`config.mk`:
```
export PLATFORM = ihp-sg13g2
export DESIGN_NAME = cci_mpf_shim_vtp_pt_walker
export DESIGN_NICKNAME = d
export VERILOG_FILES = /design/src/rtl/cci_mpf_shim_vtp_pt_walker.sv
export SDC_FILE = /design/constraint.sdc
export NUM_CORES = 1
export LEC_CHECK = 0
export BUFFER_PORTS_ARGS = -buffer_cell sg13g2_buf_1
export CAP_MARGIN = 20
export CORE_MARGIN = 22
export CORE_UTILIZATION = 49
export CTS_CLUSTER_DIAMETER = 30
export CTS_CLUSTER_SIZE = 4
export DETAILED_ROUTE_END_ITERATION = 8
export PLACE_DENSITY = 0.84
export SLEW_MARGIN = 40
export SYNTH_ARGS = -nofsm -noshare
export SYNTH_HDL_FRONTEND = slang
export SYNTH_SLANG_ARGS = --single-unit
```
`constraint.sdc`:
```
create_clock -name clk -period 1.5 [get_ports clk]
set_clock_uncertainty 0.05 [all_clocks]
set_input_delay 0.3 -clock clk [delete_from_list [all_inputs] [get_ports clk]]
set_output_delay 0.3 -clock clk [all_outputs]
set_load 0.02 [all_outputs]
```
`src/rtl/cci_mpf_shim_vtp_pt_walker.sv`:
```
// rtl/cci_mpf_shim_vtp_pt_walker.sv - VTP TLB miss handler walking the hashed page table
module cci_mpf_shim_vtp_pt_walker #(
   parameter int VA_PAGE_BITS   = 27,
   parameter int PA_IDX_BITS    = 20,
   parameter int VA_IDX_BITS    = 10,
   parameter int LINE_IDX_BITS  = 14,
   parameter int MAX_WALK_DEPTH = 16
) (
   input  logic                      clk,
   input  logic                      reset,
   input  logic [1:0]                lookupMiss,
   input  logic [2*VA_PAGE_BITS-1:0] lookupMissVA,
   output logic                      ptReadEn,
   output logic [LINE_IDX_BITS-1:0]  ptReadLineIdx,
   input  logic                      ptReadRdy,
   input  logic                      ptReadRspValid,
   input  logic [511:0]              ptReadRspData,
   output logic                      fillEn,
   output logic [VA_PAGE_BITS-1:0]   fillVA,
   output logic [PA_IDX_BITS-1:0]    fillPA,
   input  logic                      fillRdy,
   output logic                      walkBusy,
   output logic                      walkError,
   output logic [VA_PAGE_BITS-1:0]   walkErrorVA
);
   localparam int TAG_BITS   = VA_PAGE_BITS - VA_IDX_BITS;
   localparam int DEPTH_BITS = $clog2(MAX_WALK_DEPTH + 1);
   localparam int NUM_SLOTS  = 7;

   typedef enum logic [2:0] {IDLE, REQ, WAIT, MATCH, FILL} t_state;

   t_state                   state, nextState;
   logic [1:0]               pendValid;
   logic [VA_PAGE_BITS-1:0]  pendVA [2];
   logic [VA_PAGE_BITS-1:0]  walkVA;
   logic [LINE_IDX_BITS-1:0] lineIdx;
   logic [DEPTH_BITS-1:0]    depth;
   logic [511:0]             lineData;
   logic [PA_IDX_BITS-1:0]   fillPAReg;
   logic                     rrPri;

   logic                     selPort;
   logic [VA_PAGE_BITS-1:0]  selVA;
   logic                     hit;
   logic [PA_IDX_BITS-1:0]   hitPA;
   logic [LINE_IDX_BITS-1:0] nextLine;
   logic                     canChain;
   logic                     unusedLineBits;

   assign ptReadEn      = (state == REQ);
   assign ptReadLineIdx = lineIdx;
   assign fillEn        = (state == FILL);
   assign fillVA        = walkVA;
   assign fillPA        = fillPAReg;
   assign walkBusy      = (state != IDLE);

   // Slot 7 carries only the chain pointer; the rest of the line is don't-care.
   assign nextLine       = lineData[7*64 +: LINE_IDX_BITS];
   assign canChain       = (nextLine != '0) && (depth < DEPTH_BITS'(MAX_WALK_DEPTH));
   assign unusedLineBits = ^lineData;

   assign selPort = !(pendValid[0] && (!rrPri || !pendValid[1]));
   assign selVA   = pendVA[selPort];

   // Scan high to low so the lowest-numbered matching slot wins.
   always_comb begin
      hit   = 1'b0;
      hitPA = '0;
      for (int s = NUM_SLOTS - 1; s >= 0; s--) begin
         if (lineData[s*64 + 63] &&
             (lineData[s*64 + PA_IDX_BITS +: TAG_BITS] == walkVA[VA_PAGE_BITS-1:VA_IDX_BITS])) begin
            hit   = 1'b1;
            hitPA = lineData[s*64 +: PA_IDX_BITS];
         end
      end
   end

   always_comb begin
      nextState = state;
      case (state)
         IDLE:    if (|pendValid) nextState = REQ;
         REQ:     if (ptReadRdy) nextState = WAIT;
         WAIT:    if (ptReadRspValid) nextState = MATCH;
         MATCH:   nextState = hit ? FILL : (canChain ? REQ : IDLE);
         FILL:    if (fillRdy) nextState = IDLE;
         default: nextState = IDLE;
      endcase
   end

   always_ff @(posedge clk) begin
      if (reset) begin
         state <= IDLE;
      end else begin
         state <= nextState;
      end
   end

   always_ff @(posedge clk) begin
      if (reset) begin
         pendValid   <= '0;
         pendVA[0]   <= '0;
         pendVA[1]   <= '0;
         walkVA      <= '0;
         lineIdx     <= '0;
         depth       <= '0;
         lineData    <= '0;
         fillPAReg   <= '0;
         rrPri       <= 1'b0;
         walkError   <= 1'b0;
         walkErrorVA <= '0;
      end else begin
         // A miss for the VA already being walked would only duplicate work.
         for (int i = 0; i < 2; i++) begin
            if (lookupMiss[i] && !pendValid[i] &&
                !(walkBusy && (lookupMissVA[i*VA_PAGE_BITS +: VA_PAGE_BITS] == walkVA))) begin
               pendValid[i] <= 1'b1;
               pendVA[i]    <= lookupMissVA[i*VA_PAGE_BITS +: VA_PAGE_BITS];
            end
         end

         case (state)
            IDLE: begin
               if (|pendValid) begin
                  pendValid[selPort] <= 1'b0;
                  rrPri              <= ~rrPri;
                  walkVA             <= selVA;
                  lineIdx            <= LINE_IDX_BITS'(selVA[VA_IDX_BITS-1:0]);
                  depth              <= DEPTH_BITS'(1);
               end
            end
            WAIT: begin
               if (ptReadRspValid) lineData <= ptReadRspData;
            end
            MATCH: begin
               if (hit) begin
                  fillPAReg <= hitPA;
               end else if (canChain) begin
                  lineIdx <= nextLine;
                  depth   <= depth + DEPTH_BITS'(1);
               end else begin
                  walkError <= 1'b1;
                  if (!walkError) walkErrorVA <= walkVA;
               end
            end
            FILL: begin
               if (fillRdy) begin
                  for (int i = 0; i < 2; i++) begin
                     if (pendValid[i] && (pendVA[i] == walkVA)) pendValid[i] <= 1'b0;
                  end
               end
            end
            default: ;
         endcase
      end
   end
endmodule

```
==> results of run 1 <==
## final cells by class
cell class	count	area share
Antenna cell	2	0.0001683
Sequential cell	434	0.3292
Inverter	31	0.002636
Clock inverter	48	0.004431
Clock buffer	180	0.1244
Tie cell	434	0.04869
Multi-Input combinational cell	1900	0.2964
Timing Repair Buffer	1233	0.1941
## per-stage QoR
stage                     power (mW)  cell area, sq um
after global routing           50.85             64690
after detailed placement       23.46             52570
after global placement         23.23             52520
final                          50.52             64690
after CTS                      47.46             62820
after floorplan                21.23             45850
## sequential cells by signal, indices dropped and copies added, names as in the netlist, 3 cells and up
register / cells
depth: 5
fillPA: 20
fillVA: 27
lineData: 280
pendVA: 54
ptReadLineIdx: 14
state: 3
walkErrorVA: 27
## final timing paths
path / end / slack [ns] / cells past startpoint
min reg2reg: ptReadLineIdx[11] / 0.25 / 2
max: fillPA[2] / -0.99 / 14
max reg2reg: fillPA[2] / -0.99 / 14
min: lineData[414] / 0.04 / 3
## synth_stat cells (all sizes together)
| cell type | n |
|---|---|
| xor2 | 85 |
| mux2 | 75 |
| and4 | 1 |
| a221oi | 2 |
| inv | 31 |
| and3 | 5 |
| a22oi | 24 |
| xnor2 | 148 |
| or4 | 1 |
| or2 | 6 |
| tiehi | 1 |
| or3 | 3 |
| nor4 | 36 |
| nand3 | 63 |
| dfrbpq | 434 |
| o21ai | 122 |
| nand2 | 654 |
| nor2 | 91 |
| nand4 | 83 |
| nor2b | 7 |
| nand2b | 2 |
| nand3b | 3 |
| a21o | 4 |
| and2 | 51 |
| buf | 238 |
| nor3 | 83 |
| a21oi | 351 |
## layer usage
layer,global-route usage,vias up,part of all wire
Metal5,0.001685,-,0.019
Metal4,0.07217,601,0.24
Metal1,-,11930,-
Metal2,0.4271,14330,0.37
Metal3,0.2739,4529,0.37
## layout by cell type, fill, tap and decap left out, types with 19 or more instances in the layout
| master | instances |
|---|---|
| a21oi_1 | 297 |
| a21oi_2 | 54 |
| a22oi_1 | 24 |
| and2_1 | 50 |
| buf_1 | 908 |
| buf_16 | 200 |
| buf_2 | 113 |
| buf_4 | 52 |
| buf_8 | 121 |
| dfrbpq_1 | 415 |
| dfrbpq_2 | 19 |
| dlygate4sd3_1 | 19 |
| inv_1 | 64 |
| mux2_1 | 75 |
| nand2_1 | 588 |
| nand2_2 | 66 |
| nand3_1 | 63 |
| nand4_1 | 83 |
| nor2_1 | 82 |
| nor3_1 | 47 |
| nor3_2 | 36 |
| nor4_1 | 20 |
| o21ai_1 | 122 |
| tiehi | 434 |
| xnor2_1 | 148 |
| xor2_1 | 85 |
## worst reg2reg max path: cells and delay by family, from the launching register on
| kind | cells | stage delay [ns] |
|---|---|---|
| compound gates | 2 | 0.35 |
| buf+inv | 6 | 0.74 |
| simple gates | 5 | 0.77 |
| flops | 1 | 0.26 |
| xor+xnor | 1 | 0.18 |
## power by group
group | switching (mW) | internal (mW) | total, mW
clock network | 6.87 | 17.3 | 24.1
registers | 0.640 | 16.7 | 17.3
logic | 5.40 | 3.68 | 9.08
## logic make-up after synthesis
| group | after synthesis |
|---|---|
| muxes | 75 |
| other | 1 |
| xor gates and xnor gates | 233 |
| DFF | 434 |
| buffers and inverters | 269 |
| AOI/OAI and AO/OA | 503 |
| and+or+nand+nor | 1089 |
## what timing repair did
item,in CTS,in global routing
gates resized for setup,181,227
setup endpoints to repair,349,420
endpoints found under the hold margin,17,2
setup buffers,58,49
hold buffers,17,2
pin swaps,92,106
==> metrics.md, run 1 <==
| Metric | Value |
|---|---|
| Crit path cell chain | `buf_8 -> xnor2_1 -> buf_2 -> nand4_1 -> nor3_2 -> buf_2 -> buf_1 -> nand2_1 -> buf_4 -> buf_4 -> nand3_1 -> nand4_1 -> o21ai_1 -> o21ai_1` |
| Core Area | `85,640 sq um` |
| Clock Latency Late Sink | `approximately 0.39 ns` |
| Crit start category | `flip-flop` |
| TritonCTS Sinks | `434` |
| Total wire length | `~200 mm` |
| Worst rel slew slack | `0.8239` |
| IO Count | `between 600 and 700` |
| Setup Crit Path Kind | `flip-flop to flip-flop` |
| Start point of the worst hold path | `ptReadRspData[414]` |
| Well Taps | `0` |
| Post-Synthesis Cells | `2,604` |
| Max Root-Sink Buffers | `4` |
| Total track usage | `0.1879` |
| Vias in the first global route | `27.47k` |
| Synthesized flop and latch total | `434` |
| Arr. time, crit path | `2.68 ns` |
| Grt ovf | `0` |
| Metal4 WL post-DR | `47.84 mm` |
| Initial antenna violation count | `3` |
| TritonCTS buffer count | `175` |
| Multiplexer share of the synthesized area | `0.03205` |
| Top-area cell type share of the netlist area | `0.5007` |
| Placement Setup Slack | `-0.5790 ns` |
| Final non-filler cell total | `4,262` |
| Worst setup EP type | `flip-flop` |
| HPWL Detailed | `roughly 100 mm` |
| Row count | `77` |
| Fill count | `between 2k and 3k` |
| Seq/Total Area, Yosys | `0.5007` |
| Initial Util | `0.4958` |
| Slowest CP cell | `dfrbpq_2` |
| Final Max Tran Viols | `0` |
| Area of the multi-input gates | `19,170 sq um` |
| Vias per inst | `7.364` |
| Worst Tran Pin Value | `approximately 0.44 ns` |
| Main combinational cell family by area after synthesis | `simple AND/OR/NAND/NOR gates` |
| Worst VDD drop | `14,170 uV` |
| WHS | `0.04267 ns` |
| Tcrit/Tclk final | `1.660` |
| Clock slew at reported path FFs | `roughly 0.030 ns` |
| Final ANT Viol Nets | `0` |
| First-pass GRT wire length | `235.9 mm` |
| Kind of cell adding the most delay to the critical path | `simple AND/OR/NAND/NOR gates` |
| Max-cap check violation count | `0` |
| Status | `finished with violations` |
| Reg2reg start | `fillVA[12]` |
| XOR/XNOR Fraction of Synth Area | `0.07965` |
| CTS root buffer | `buf_16` |
| CTS tree | `done` |
| WL Metal2 | `75.72 mm` |
| Die ar. | `114,500 sq um` |
| P&R area growth vs syn | `52.35%` |
| DRT Pass-1 Iters | `6` |
| Simple-gate share of the synthesized area | `0.2086` |
| Cells after DPL | `approximately 3.9k` |
| Final setup fails | `between 300 and 400` |
| PortBufs | `432` |
| Worst hold path class | `primary input to flip-flop` |
| Final Hold Vio Count | `0` |
| Share of post-route cells with drive strength above 1 | `0.1657` |
| Largest net degree at the start of global routing | `17` |
| Max-fanout violation count | `1` |
| FF+latch area | `about 21,000 sq um` |
| Syn_area_per_cell | `16.31 sq um` |
| Compound-Gate Fraction of Synth Area | `0.1092` |
| Distinct cells, synth | `37` |
| Top post-synthesis cells by area | `dfrbpq_1, nand2_1, a21oi_1` |
| Via count | `between 30k and 40k` |
| RSZ-0062 raised after global routing | `yes` |
| WL per Instance | `47.72 um` |
| DRT iter0 DRCs | `5,148` |
| Fin Setup TNS | `-86.53 ns` |
| Pleak | `2017 nW` |
| Worst Path Max Fanout | `6` |
| DR DRC count | `0` |
| Mapped Area | `between 40,000 and 50,000 sq um` |
| Setup ws final | `-0.9894 ns` |
| GP Congestion | `0.5700` |
| Yosys Warn Count | `1` |
| Required @ worst endpoint | `1.69 ns` |
| Violated checks | `fanout limit, setup timing` |
| Min Tclk post-route | `2.489 ns` |
| Nets | `4,782` |
| PD cells | `between 700 and 800 nW/um^2` |
| Fmax | `0.4017 GHz` |
| H-tree depth | `5` |
| Die height | `338.4 um` |
| Final core utilization | `0.7554` |
| CP max stage delay | `0.26 ns` |
| Post-synth top area cell | `dfrbpq_1` |
| DR WL Metal3 | `75.98 mm` |
| Worst Path Buf+Inv | `6` |
| Critical path startpoint | `fillVA[12]` |
| Chip width | `338.4 um` |
Note: power is estimated with default switching activity, not from simulation.
==> run 2: changes to the inputs <==
--- a/config.mk
+++ b/config.mk
@@ -12,6 +12,7 @@
 export CTS_CLUSTER_DIAMETER = 30
 export CTS_CLUSTER_SIZE = 4
 export DETAILED_ROUTE_END_ITERATION = 8
+export MAX_ROUTING_LAYER = Metal4
 export PLACE_DENSITY = 0.84
 export SLEW_MARGIN = 40
 export SYNTH_ARGS = -nofsm -noshare
==> metrics.md, run 2 (same netlist as run 1, synthesis figures left out) <==
| Metric | Value |
|---|---|
| Status | `finished with violations` |
| Violated checks | `fanout limit, setup timing` |
| Most flops, register | `lineData` |
| RSZ-0062 raised after global routing | `yes` |
| Final ANT Viol Nets | `0` |
| P&R area growth vs syn | `53.09%` |
| Worst Path Max Fanout | `5` |
| Final Max Tran Viols | `0` |
| Worst rel slew slack | `0.8076` |
| HPWL Detailed | `103.7 mm` |
| Vias in the first global route | `27.67k` |
| Row count | `77` |
| Max reg flops | `between 200 and 300` |
| PD cells | `780.5 nW/um^2` |
| Metal4 WL post-DR | `46.79 mm` |
| WL per Instance | `~48 um` |
| Cells after DPL | `3,916` |
| WL Metal2 | `76.08 mm` |
| Max-fanout violation count | `1` |
| Largest net degree at the start of global routing | `17` |
| Crit start category | `flip-flop` |
| Final Instance Area | `about 65,000 sq um` |
| Final non-filler cell total | `4,270` |
| Share of post-route cells with drive strength above 1 | `0.1760` |
| IO Count | `665` |
| Max-cap check violation count | `0` |
| Via count | `31.86k` |
| CTS root buffer | `buf_16` |
| Core Area | `85,640 sq um` |
| DR WL Metal3 | `84.02 mm` |
| Final core utilization | `0.7591` |
| DP Area | `52,570 sq um` |
| Min Tclk post-route | `2.489 ns` |
| Chip width | `338.4 um` |
| H-tree depth | `5` |
| Vias per inst | `7.461` |
| Initial antenna violation count | `3` |
| WHS | `just under 0.04 ns` |
| Worst hold path class | `primary input to flip-flop` |
| Tcrit/Tclk final | `1.659` |
| Most frequent cells in the layout | `buf_1, nand2_1, tiehi` |
| Required @ worst endpoint | `1.70 ns` |
| Worst VDD drop | `26,930 uV` |
| Die ar. | `114,500 sq um` |
| TritonCTS buffer count | `175` |
| DR DRC count | `0` |
| GP Congestion | `around 0.71` |
| Total track usage | `0.2599` |
| Setup ws final | `-0.9886 ns` |
| Final Hold Vio Count | `0` |
| Arr. time, crit path | `2.69 ns` |
| Total wire length | `about 210 mm` |
| DRT iter0 DRCs | `5,489` |
| Fmax | `0.4018 GHz` |
| Final setup fails | `366` |
| Clock Latency Late Sink | `0.40 ns` |
| Grt ovf | `0` |
| Comb pwr share | `0.184` |
| Clock network fraction of design power | `0.475` |
| Most common cell after layout, fill and taps aside | `buf_1` |
| Well Taps | `0` |
| PortBufs | `432` |
| Worst Tran Pin Value | `0.4825 ns` |
| Internal power | `37.66 mW` |
| TritonCTS Sinks | `434` |
| Pleak | `2021 nW` |
| Worst setup EP type | `flip-flop` |
| Setup Crit Path Kind | `flip-flop to flip-flop` |
| CTS tree | `done` |
| DRT Pass-1 Iters | `9` |
| Nets | `4,789` |
| Switching part of the total | `0.2577` |
| Sw power | `roughly 13 mW` |
| Max Root-Sink Buffers | `4` |
| Initial Util | `0.4958` |
| Largest regs | `lineData: 280 flops, pendVA: 54 flops` |
| Clock slew at reported path FFs | `0.02 ns` |
| Die height | `338.4 um` |
| First-pass GRT wire length | `236.9 mm` |
| Sequential Power Share | `0.341` |
-- run 2: cell count changes in the layout (fill, tap and decap cells not counted), moves of 2 or more --
| cell | previous run | this run |
|---|---|---|
| buf_4 | 52 | 55 |
| a21oi_1 | 297 | 285 |
| nor3_2 | 36 | 41 |
| nor4_1 | 20 | 18 |
| nor4_2 | 16 | 18 |
| nand2_1 | 588 | 568 |
| nor3_1 | 47 | 42 |
| nand2_2 | 66 | 86 |
| buf_8 | 121 | 123 |
| a21oi_2 | 54 | 66 |
| buf_2 | 113 | 115 |
-- run 2: power by group through the flow --
stage / clock network [mW] / registers (mW) / logic, mW
floorplan: 0 / 17.1 / 4.12
global placement: 0 / 17.2 / 6.00
detailed placement: 0 / 17.3 / 6.20
CTS: 23.1 / 17.2 / 7.18
global route: 24.3 / 17.3 / 9.37
finish: 24.1 / 17.3 / 9.33
-- run 2: final cells by class --
| class | instances | area [sq um] |
|---|---|---|
| Antenna cell | 3 | 16.33 |
| Clock inverter | 48 | 286.7 |
| Sequential cell | 434 | 21290 |
| Tie cell | 434 | 3150 |
| Clock buffer | 180 | 8050 |
| Multi-Input combinational cell | 1900 | 19370 |
| Timing Repair Buffer | 1240 | 12670 |
| Inverter | 31 | 170.6 |
| Fill cell | 2819 | 20630 |
-- run 2: repair_timing --
item,4_1_cts,5_1_grt
setup endpoints to repair,349,419
setup buffers,58,61
pin swaps,92,123
hold endpoints to repair,17,3
hold buffers,17,3
gates resized for setup,181,282
-- run 2: path summary, 6_finish.rpt --
| check | from | endpoint | slack [ns] | depth (start not counted) |
|---|---|---|---|---|
| worst max-delay path | fillVA[23] | fillPA[0] | -0.99 | 12 |
| worst min-delay path | ptReadRspData[194] | lineData[194] | 0.04 | 3 |
| worst max register to register | fillVA[23] | fillPA[0] | -0.99 | 12 |
| worst min register to register | ptReadLineIdx[11] | ptReadLineIdx[11] | 0.25 | 2 |
-- run 2: layer usage --
| layer | GRT usage | share of wire |
|---|---|---|
| Metal2 | 0.4242 | 0.37 |
| Metal3 | 0.2761 | 0.41 |
| Metal4 | 0.07527 | 0.23 |
| Metal5 | - | 0 |
-- run 2: critical path, stage by stage (launching register included) --
cell      delay [ns]
dfrbpq_2        0.22
buf_8           0.11
xnor2_1         0.21
nand4_1         0.28
nor3_2          0.30
nand4_1         0.21
buf_4           0.14
buf_4           0.09
buf_1           0.09
nor3_1          0.18
nor3_2          0.14
o21ai_1         0.20
o21ai_1         0.13
-- run 2: metrics by stage --
step | power, mW | TNS (ns) | setup WS [ns]
2_1_floorplan | 21.23 | -3.445 | -0.1113
3_3_place_gp | 23.23 | -40.26 | -0.4929
3_5_place_dp | 23.46 | -48.73 | -0.5790
4_1_cts | 47.46 | -55.36 | -0.5067
5_1_grt | 50.99 | -95.28 | -0.9425
6_report | 50.74 | -91.99 | -0.9886
==> run 3: changes to the inputs <==
--- a/config.mk
+++ b/config.mk
@@ -14,6 +14,7 @@
 export DETAILED_ROUTE_END_ITERATION = 8
 export MAX_ROUTING_LAYER = Metal4
 export PLACE_DENSITY = 0.84
+export SKIP_LAST_GASP = 1
 export SLEW_MARGIN = 40
 export SYNTH_ARGS = -nofsm -noshare
 export SYNTH_HDL_FRONTEND = slang
==> metrics.md, run 3 (same netlist as run 1, synthesis figures left out) <==
| Metric | Value |
|---|---|
| Worst VDD drop | `35,670 uV` |
| Pleak | `2020 nW` |
| CP max stage delay | `0.35 ns` |
| Max-cap check violation count | `0` |
| Row count | `77` |
| Most frequent cells in the layout | `buf_1, nand2_1, tiehi` |
| RSZ-0062 raised after global routing | `yes` |
| Violated checks | `fanout limit, setup timing` |
| Metal4 WL post-DR | `41.74 mm` |
| Total track usage | `0.2550` |
| Max Root-Sink Buffers | `4` |
| WL per Instance | `about 46 um` |
| Max-fanout violation count | `1` |
| TritonCTS buffer count | `175` |
| Grt ovf | `0` |
| Die ar. | `approximately 110,000 sq um` |
| H-tree depth | `5` |
| Worst hold path class | `primary input to flip-flop` |
| Final setup fails | `140` |
| Fill count | `2,913` |
| DR DRC count | `0` |
| Clock slew at reported path FFs | `0.02 ns` |
| Setup ws final | `-0.9789 ns` |
| Initial antenna violation count | `1` |
| IO Count | `665` |
| Final ANT Viol Nets | `0` |
| TritonCTS Sinks | `approximately 430` |
| Worst Tran Pin Value | `0.5878 ns` |
| Min Tclk post-route | `2.479 ns` |
| Worst rel slew slack | `0.7656` |
| Tcrit/Tclk final | `1.653` |
| Max reg flops | `280` |
| Clock Latency Late Sink | `approximately 0.40 ns` |
| Most common cell after layout, fill and taps aside | `buf_1` |
| Total wire length | `slightly below 200 mm` |
| GP Congestion | `0.7125` |
| Crit path cell chain | `buf_1 -> xnor2_1 -> buf_1 -> nand4_1 -> nor3_2 -> buf_2 -> buf_1 -> nand2_1 -> buf_4 -> buf_4 -> nand3_1 -> nand4_1 -> o21ai_1 -> o21ai_1` |
| Crit start category | `flip-flop` |
| Well Taps | `0` |
| Initial Util | `0.4958` |
| Vias in the first global route | `27.23k` |
| HPWL Detailed | `103.7 mm` |
| CTS root buffer | `buf_16` |
| First-pass GRT wire length | `232.9 mm` |
| Share of post-route cells with drive strength above 1 | `0.1652` |
| DRT iter0 DRCs | `4,724` |
| Cells after DPL | `around 3.9k` |
| Largest regs | `lineData: 280 flops, pendVA: 54 flops` |
| Kind of cell adding the most delay to the critical path | `simple AND/OR/NAND/NOR gates` |
| Final non-filler cell total | `4,263` |
| Final core utilization | `0.7545` |
| Most frequent CP cell | `buf_1` |
| Slowest CP cell | `nand4_1` |
| Final Hold Vio Count | `0` |
| Via count | `31.14k` |
| Final Max Tran Viols | `0` |
| Core Area | `roughly 86,000 sq um` |
| DR WL Metal3 | `81.01 mm` |
| Most flops, register | `lineData` |
| Nets | `approximately 4.8k` |
| Setup Crit Path Kind | `flip-flop to flip-flop` |
| P&R area growth vs syn | `52.17%` |
| Chip width | `338.4 um` |
| Largest net degree at the start of global routing | `17` |
| Vias per inst | `roughly 7.3` |
| PortBufs | `~430` |
| Worst setup EP type | `flip-flop` |
| PD cells | `778.4 nW/um^2` |
| Fmax | `0.4034 GHz` |
| Status | `finished with violations` |
| Worst Path Max Fanout | `6` |
| Required @ worst endpoint | `~1.7 ns` |
| CTS tree | `done` |
| Die height | `approximately 340 um` |
| Arr. time, crit path | `2.69 ns` |
| Worst Path Buf+Inv | `6` |
| WL Metal2 | `74.90 mm` |
| DRT Pass-1 Iters | `7` |
run 3: stage by stage:
stage	power [mW]	setup TNS, ns	instance area, sq um	hold WS, ns	worst slack (ns)
2_1_floorplan	21.23	-3.445	45850	0.2230	-0.1113
3_3_place_gp	23.23	-40.26	52520	0.2204	-0.4929
3_5_place_dp	23.46	-48.73	52570	0.2255	-0.5790
4_1_cts	47.42	-55.68	62680	0.0002796	-0.5067
5_1_grt	50.65	-78.41	64620	-0.01287	-1.032
6_report	50.29	-78.20	64620	0.03915	-0.9789
run 3: final cells by class:
cell class | instances | area, sq um | area share
Sequential cell | 434 | 21300 | 0.3296
Multi-Input combinational cell | 1900 | 19290 | 0.2985
Timing Repair Buffer | 1235 | 12360 | 0.1913
Clock buffer | 180 | 8050 | 0.1246
Tie cell | 434 | 3150 | 0.04875
Clock inverter | 48 | 286.7 | 0.004437
Inverter | 31 | 174.2 | 0.002696
Antenna cell | 1 | 5.443 | 0.00008424
run 3: power by group:
part           internal, mW  switching, mW  total [mW]
clock                  17.3           6.72        24.0
sequential             16.7          0.610        17.3
combinational          3.64           5.39        9.03
total                  37.6           12.7        50.3
run 3: tightest hold or removal path: cells and delay by family:
kind            cells  cell delay [ns]
buf+inv             1             0.05
compound gates      1             0.05
simple gates        1             0.03
run 3: per-layer routing:
| metal | part of all wire | track usage | up-vias |
|---|---|---|---|
| Metal3 | 0.41 | 0.2735 | 4818 |
| Metal1 | - | - | 11940 |
| Metal2 | 0.38 | 0.4222 | 14390 |
| Metal4 | 0.21 | 0.06453 | 0 |
| Metal5 | 0 | - | - |
run 3: worst paths after layout:
path | slack [ns] | end | cells after the start | start
worst max-delay path | -0.98 | fillPA[5] | 14 | fillVA[24]
worst min register to register | 0.24 | fillPA[7] | 2 | fillPA[7]
worst min-delay path | 0.04 | lineData[11] | 3 | ptReadRspData[11]
worst max register to register | -0.98 | fillPA[5] | 14 | fillVA[24]
run 3: what timing repair did:
action                                 in CTS  in global routing
cloned                                      0                  0
pin swaps                                  87                114
setup endpoints to repair                 349                428
setup buffers                              58                 45
gates resized for setup                   161                252
hold buffers                               17                  6
endpoints found under the hold margin      17                  6
